## config.mk

```make
export PLATFORM = asap7
export DESIGN_NAME = ghash_stream
export DESIGN_NICKNAME = d
export VERILOG_FILES = /design/src/rtl/aes_gcm_pkg.sv /design/src/rtl/gf128_digit_step.sv /design/src/rtl/ghash_stream.sv
export SDC_FILE = /design/constraint.sdc
export NUM_CORES = 2
export LEC_CHECK = 0
export CORE_MARGIN = 0.75
export CORE_UTILIZATION = 45
export CORNER = TC
export DETAILED_ROUTE_END_ITERATION = 6
export DONT_BUFFER_PORTS = 1
export GPL_ROUTABILITY_DRIVEN = 0
export PLACE_DENSITY_LB_ADDON = 0.05
export SLEW_MARGIN = 20
export SYNTH_ARGS = -nofsm -noshare
export SYNTH_HDL_FRONTEND = slang
export SYNTH_SLANG_ARGS = --single-unit
```

## constraint.sdc

```tcl
# times in ps, capacitances in fF
create_clock -name clk -period 616 [get_ports clk]
set_clock_uncertainty 5 [all_clocks]
set_input_delay 30.8 -clock clk [delete_from_list [all_inputs] [get_ports clk]]
set_output_delay 30.8 -clock clk [all_outputs]
set_load 2 [all_outputs]
```

## src/rtl/aes_gcm_pkg.sv

```systemverilog
// Shared GF(2^128) types, constants and helpers for the AES-GCM datapath.
// Block vectors are [0:127] with bit 0 holding the GCM most-significant bit,
// so a GCM "right shift" moves bits toward higher indices.
package aes_gcm_pkg;

    typedef logic [0:127] gf_block_t;

    // Reduction constant: x^128 = x^7 + x^2 + x + 1, bit-reflected.
    localparam gf_block_t GF_R    = {8'hE1, 120'b0};
    localparam gf_block_t GF_ZERO = {128{1'b0}};

    // FSM states of the iterative GHASH engine.
    typedef enum logic {
        IDLE = 1'b0,
        MUL  = 1'b1
    } ghash_state_t;

    // One V update of the right-shift multiply: V * x, reduced mod P(x).
    function automatic gf_block_t gf_shift_r(input gf_block_t v);
        gf_block_t s;
        s = {1'b0, v[0:126]};
        if (v[127]) begin
            gf_shift_r = s ^ GF_R;
        end else begin
            gf_shift_r = s;
        end
    endfunction

endpackage

```

## src/rtl/gf128_digit_step.sv

```systemverilog
// Combinational digit of the GF(2^128) right-shift multiplier.
// Consumes DIGIT_W multiplier bits, most significant (index 0) first,
// updating the partial product Z and the shifted multiplicand V.
module gf128_digit_step
    import aes_gcm_pkg::*;
#(
    parameter int DIGIT_W = 8
) (
    input  gf_block_t            z_i,
    input  gf_block_t            v_i,
    input  logic [0:DIGIT_W-1]   a_i,
    output gf_block_t            z_o,
    output gf_block_t            v_o
);

    gf_block_t z_s;
    gf_block_t v_s;

    // Chain DIGIT_W single-bit steps: conditional accumulate, then shift V.
    always_comb begin
        z_s = z_i;
        v_s = v_i;
        for (int j = 0; j < DIGIT_W; j++) begin
            if (a_i[j]) begin
                z_s = z_s ^ v_s;
            end else begin
                z_s = z_s;
            end
            v_s = gf_shift_r(v_s);
        end
    end

    assign z_o = z_s;
    assign v_o = v_s;

endmodule

```

## src/rtl/ghash_stream.sv

```systemverilog
// Iterative GHASH engine: accumulates Y_i = (Y_{i-1} ^ X_i) * H over a
// stream of 128-bit blocks and emits tag = Y_final ^ E_K(J0) on the last
// block. DIGIT_W multiplier bits are processed per cycle, so each block
// occupies 128/DIGIT_W multiply cycles plus one idle/accept cycle.
module ghash_stream
    import aes_gcm_pkg::*;
#(
    parameter int DIGIT_W = 8
) (
    input  logic          clk,
    input  logic          i_reset,
    input  logic [0:127]  i_h,
    input  logic          i_h_load,
    input  logic [0:127]  i_x,
    input  logic          i_valid,
    input  logic          i_last,
    input  logic [0:127]  i_ek0,
    output logic          o_ready,
    output logic [0:127]  o_tag,
    output logic          o_tag_valid,
    output logic          o_busy
);

    localparam int CYCLES = 128 / DIGIT_W;
    localparam int CNT_W  = (CYCLES > 1) ? $clog2(CYCLES) : 1;
    localparam logic [CNT_W-1:0] CNT_ZERO = {CNT_W{1'b0}};
    localparam logic [CNT_W-1:0] CNT_ONE  = CNT_ZERO | 1'b1;
    localparam logic [CNT_W-1:0] CNT_LAST = CNT_W'(CYCLES - 1);

    ghash_state_t     state_q, state_d;
    gf_block_t        h_q, h_d;
    gf_block_t        y_q, y_d;
    gf_block_t        a_q, a_d;
    gf_block_t        z_q, z_d;
    gf_block_t        v_q, v_d;
    gf_block_t        ek0_q, ek0_d;
    gf_block_t        tag_q, tag_d;
    logic [CNT_W-1:0] cnt_q, cnt_d;
    logic             last_q, last_d;
    logic             tag_valid_q, tag_valid_d;

    gf_block_t        z_step_s;
    gf_block_t        v_step_s;

    // A is shifted toward index 0 each cycle, so the current digit is
    // always its leading DIGIT_W bits.
    gf128_digit_step #(
        .DIGIT_W (DIGIT_W)
    ) u_step (
        .z_i (z_q),
        .v_i (v_q),
        .a_i (a_q[0:DIGIT_W-1]),
        .z_o (z_step_s),
        .v_o (v_step_s)
    );

    // Next-state logic: key load / accept in IDLE, digit multiply in MUL.
    always_comb begin
        state_d     = state_q;
        h_d         = h_q;
        y_d         = y_q;
        a_d         = a_q;
        z_d         = z_q;
        v_d         = v_q;
        ek0_d       = ek0_q;
        tag_d       = tag_q;
        cnt_d       = cnt_q;
        last_d      = last_q;
        tag_valid_d = 1'b0;
        case (state_q)
            IDLE: begin
                if (i_h_load) begin
                    // A key load takes priority over a simultaneous beat.
                    h_d     = i_h;
                    y_d     = GF_ZERO;
                    state_d = IDLE;
                end else if (i_valid) begin
                    a_d     = y_q ^ i_x;
                    z_d     = GF_ZERO;
                    v_d     = h_q;
                    cnt_d   = CNT_ZERO;
                    last_d  = i_last;
                    state_d = MUL;
                    if (i_last) begin
                        ek0_d = i_ek0;
                    end else begin
                        ek0_d = ek0_q;
                    end
                end else begin
                    state_d = IDLE;
                end
            end
            MUL: begin
                a_d   = a_q << DIGIT_W;
                z_d   = z_step_s;
                v_d   = v_step_s;
                cnt_d = cnt_q + CNT_ONE;
                if (cnt_q == CNT_LAST) begin
                    state_d = IDLE;
                    if (last_q) begin
                        // Message complete: publish tag and restart the hash.
                        tag_d       = z_step_s ^ ek0_q;
                        tag_valid_d = 1'b1;
                        y_d         = GF_ZERO;
                    end else begin
                        y_d = z_step_s;
                    end
                end else begin
                    state_d = MUL;
                end
            end
            default: begin
                state_d = IDLE;
            end
        endcase
    end

    // State and datapath registers with synchronous active-high reset.
    always_ff @(posedge clk) begin
        if (i_reset) begin
            state_q     <= IDLE;
            h_q         <= GF_ZERO;
            y_q         <= GF_ZERO;
            a_q         <= GF_ZERO;
            z_q         <= GF_ZERO;
            v_q         <= GF_ZERO;
            ek0_q       <= GF_ZERO;
            tag_q       <= GF_ZERO;
            cnt_q       <= CNT_ZERO;
            last_q      <= 1'b0;
            tag_valid_q <= 1'b0;
        end else begin
            state_q     <= state_d;
            h_q         <= h_d;
            y_q         <= y_d;
            a_q         <= a_d;
            z_q         <= z_d;
            v_q         <= v_d;
            ek0_q       <= ek0_d;
            tag_q       <= tag_d;
            cnt_q       <= cnt_d;
            last_q      <= last_d;
            tag_valid_q <= tag_valid_d;
        end
    end

    // Ready drops during a key load so a coincident beat is held off.
    assign o_ready     = (state_q == IDLE) && !i_h_load;
    assign o_busy      = (state_q == MUL);
    assign o_tag       = tag_q;
    assign o_tag_valid = tag_valid_q;

endmodule

```

==> impl_results.md <==
* Layout area overhead at 14.76%
* FFs w/ async S/R, synth at 0%
* CTS Buf Count at 53
* M3 WL at about 12 mm
* Post-Syn Instances at 6289
* Max-slew headroom at 0.4334%
* Clk slew on worst S/H paths at 18 ps
* Worst setup path category: reg2reg
* Area occupied by multi-input gates at 550.4 um2
* Initial DRC count at 1141
* Status: completed
* Global Route Usage Sum at a little over an eighth
* Clk pwr share at 34.2%
* Final core occ at between 50% and 60%
* Die Width at around 45 um
* Rows at approximately 160
* Critical Path Slowest Stage Cell: OA211x2
* Max incr delay on CP at 87 ps
* Clock root buffer: BUFx16f
* Synth cell types at 33
* Hold_ws at between 9 and 10 ps
* Critical Path RT at just under 700 ps
* Vias in the first global route at between 50000 and 60000
* Crit end category: flip-flop
* Seq. cell area at between 200 and 300 um2
* Worst Path Arrival at around 560 ps
* Max Cap Viol at 0
* I/O Buffers at 0
* Antenna diodes at 0
* Largest net degree at the start of global routing at 134
* Primary FF master, synth: DFFHQNx1
* CP cell instances: BUFx6f > BUFx6f > OA211x2 > BUFx2 > AOI211x1 > BUFx2
* Syn nets at approximately 6700
* Final Setup Violations at 0
* M2 wire length at just under 10 mm
* Layout net count at 7832
* Peak supply drop at 0.003289 V
* Antenna viol nets, final at 0
* Switching share of total power at 28.29%
* M4 wire len at ~1.5 mm
* Avg Inst Size Synth at 0.1385 um2
* Min-Delay Path Class: in2reg
* Switch Pwr at 0.001428 W
* Static Leak at approximately 940 nW
* Unrepaired setup endpoints after global routing: false
* Hold depth at 5
* Reg2Reg Depth at 6
* Starting density of the core at between 40% and 50%
* Sink Count at 903
* Pre-CTS WS at 165.1 ps
* Gate power share at 25.5%
* Final Critical Period at 489.4 ps
* Worst setup SP type: flip-flop
* IO Count at 520
* Remaining Overflow, GRT at 0
* Drc violations at 0
* Internal power at between 0.003 and 0.004 W
* Routed wire length per instance at slightly below 3 um
* Setup TNS at 0 ps
* Synth warn at 1
* Fin. Hold Viols at 0
* PD cells at slightly above 5000 nW/um2
* Critical Path Fanout Max at 94
* Via/cell ratio at about 7.8
* Mapped cell area at between 800 and 900 um2
* Slew Viols, Final at 0
* Count of filler cells inserted in the layout at roughly 10000
* Final wirelength at between 20 and 25 mm
* Fin crit share at about four fifths
* H-tree lvl count at 2
* Seq/Total Area, Yosys at 30.23%
* Seq cells post-synth at 903
* Die height at between 40 and 50 um
* First-pass GRT wire length at ~34 mm
* DRT Pass-1 Iters at 4
* Flop pwr share at 40.3%
* DIE AREA at around 2100 um2
* CTS max path bufs at 3
* Post-CTS setup buffers at 0
* Post-DP HPWL at between 10 and 15 mm
* # hold bufs at CTS at between 1000 and 1500
* Core area at between 1500 and 2000 um2
* DR vias at between 60000 and 70000
* Share of cells above drive strength 1 at about 54%
* Min setup slack post-route at about 130 ps
* Fmax at roughly 2.0 GHz
* Total power at between 0.005 and 0.006 W
* Skew-Pair Late Insertion Delay at about 100 ps
* Worst-Margin Slew at around 320 ps
* CTS tree: built
==> worst max-delay path, delay by kind of cell, from the launching register on <==
kind | cells | cell delay, ps
buf+inv | 4 | 163
flops | 1 | 86
compound gates | 2 | 99
==> metal layers <==
| metal | up-vias | GRT usage, % |
|---|---|---|
| M5 | 2 | 2.152 |
| M2 | 35180 | 31.65 |
| M6 | 0 | 0 |
| M7 | - | 0 |
| M1 | 22910 | - |
| M4 | 456 | 2.307 |
| M3 | 2973 | 27.41 |
==> logic make-up after synthesis <==
| family | after synthesis | share of synthesized area, % |
|---|---|---|
| simple gates | 1716 | 17.32 |
| compound gates | 1594 | 22.10 |
| xor+xnor | 1277 | 23.78 |
| flops | 903 | 30.23 |
| buf+inv | 799 | 6.575 |
==> registers in the layout (all words and copies together), names as in the netlist <==
signal,flops
a_q,128
h_q,128
cnt_q,4
ek0_q,128
o_tag_valid,1
y_q,128
z_q,128
last_q,1
o_tag,128
o_busy,1
v_q,128
==> per-stage QoR <==
stage	instances	cell area, um2
after floorplan	6289	871.0
after global placement	6182	848.6
after detailed placement	6184	849.5
after CTS	7538	972.0
after global routing	7890	999.5
final	7890	999.5
==> power by group through the flow <==
stage / Combinational, W / Clock (W) / Sequential [W]
finish: 0.00129 / 0.00172 / 0.00203
global placement: 0.00106 / 0 / 0.00209
CTS: 0.00125 / 0.00174 / 0.00204
detailed placement: 0.00107 / 0 / 0.00209
global route: 0.00134 / 0.00179 / 0.00204
floorplan: 0.00107 / 0 / 0.00196
==> layout by cell type, fill, tap and decap left out, drive strengths merged <==
master,count
OR2,247
AO21,372
AND2,142
AOI211,247
NAND3,4
OA31,3
XNOR2,1140
OR3,136
AO32,10
AO211,6
NOR2,878
NOR3,4
INV,164
AOI21,125
DFFHQN,903
NAND2,282
AND5,1
BUF,1827
AO221,9
OA211,546
CKINVDC,3
AND3,17
OA21,139
XOR2,137
OAI22,128
OR5,2
OAI21,9
OR4,3
==> synth_stat cells, types with 142 or more instances <==
master | count | area, um2
AND2x2 | 142 | 12.42
AO21x1 | 372 | 32.54
AOI211x1 | 247 | 43.22
BUFx2 | 554 | 40.39
DFFHQNx1 | 903 | 263.3
INVx1 | 160 | 6.998
NAND2x1 | 282 | 24.67
NOR2x1 | 878 | 76.81
OA211x2 | 546 | 63.69
OR2x2 | 247 | 21.61
XNOR2x1 | 159 | 27.82
XNOR2x2 | 981 | 157.3
==> final timing paths <==
check	startpoint	endpoint	slack, ps
worst max-delay path	o_busy$_SDFF_PP0_	a_q[50]$_SDFFE_PP0P_	127
worst min-delay path	i_ek0[19]	ek0_q[108]$_SDFFE_PP0P_	9
worst max register to register	o_busy$_SDFF_PP0_	a_q[50]$_SDFFE_PP0P_	127
worst min register to register	a_q[0]$_SDFFE_PP0P_	a_q[8]$_SDFFE_PP0P_	52
==> area by class of cell <==
cell class | instances | share of cell area (%)
Sequential cell | 903 | 26.37
Clock inverter | 7 | 0.1415
Tap cell | 406 | 1.184
Timing Repair Buffer | 1738 | 13.59
Clock buffer | 89 | 2.931
Inverter | 160 | 0.7133
Multi-Input combinational cell | 4587 | 55.07
Power figures use the tool's default switching activity.
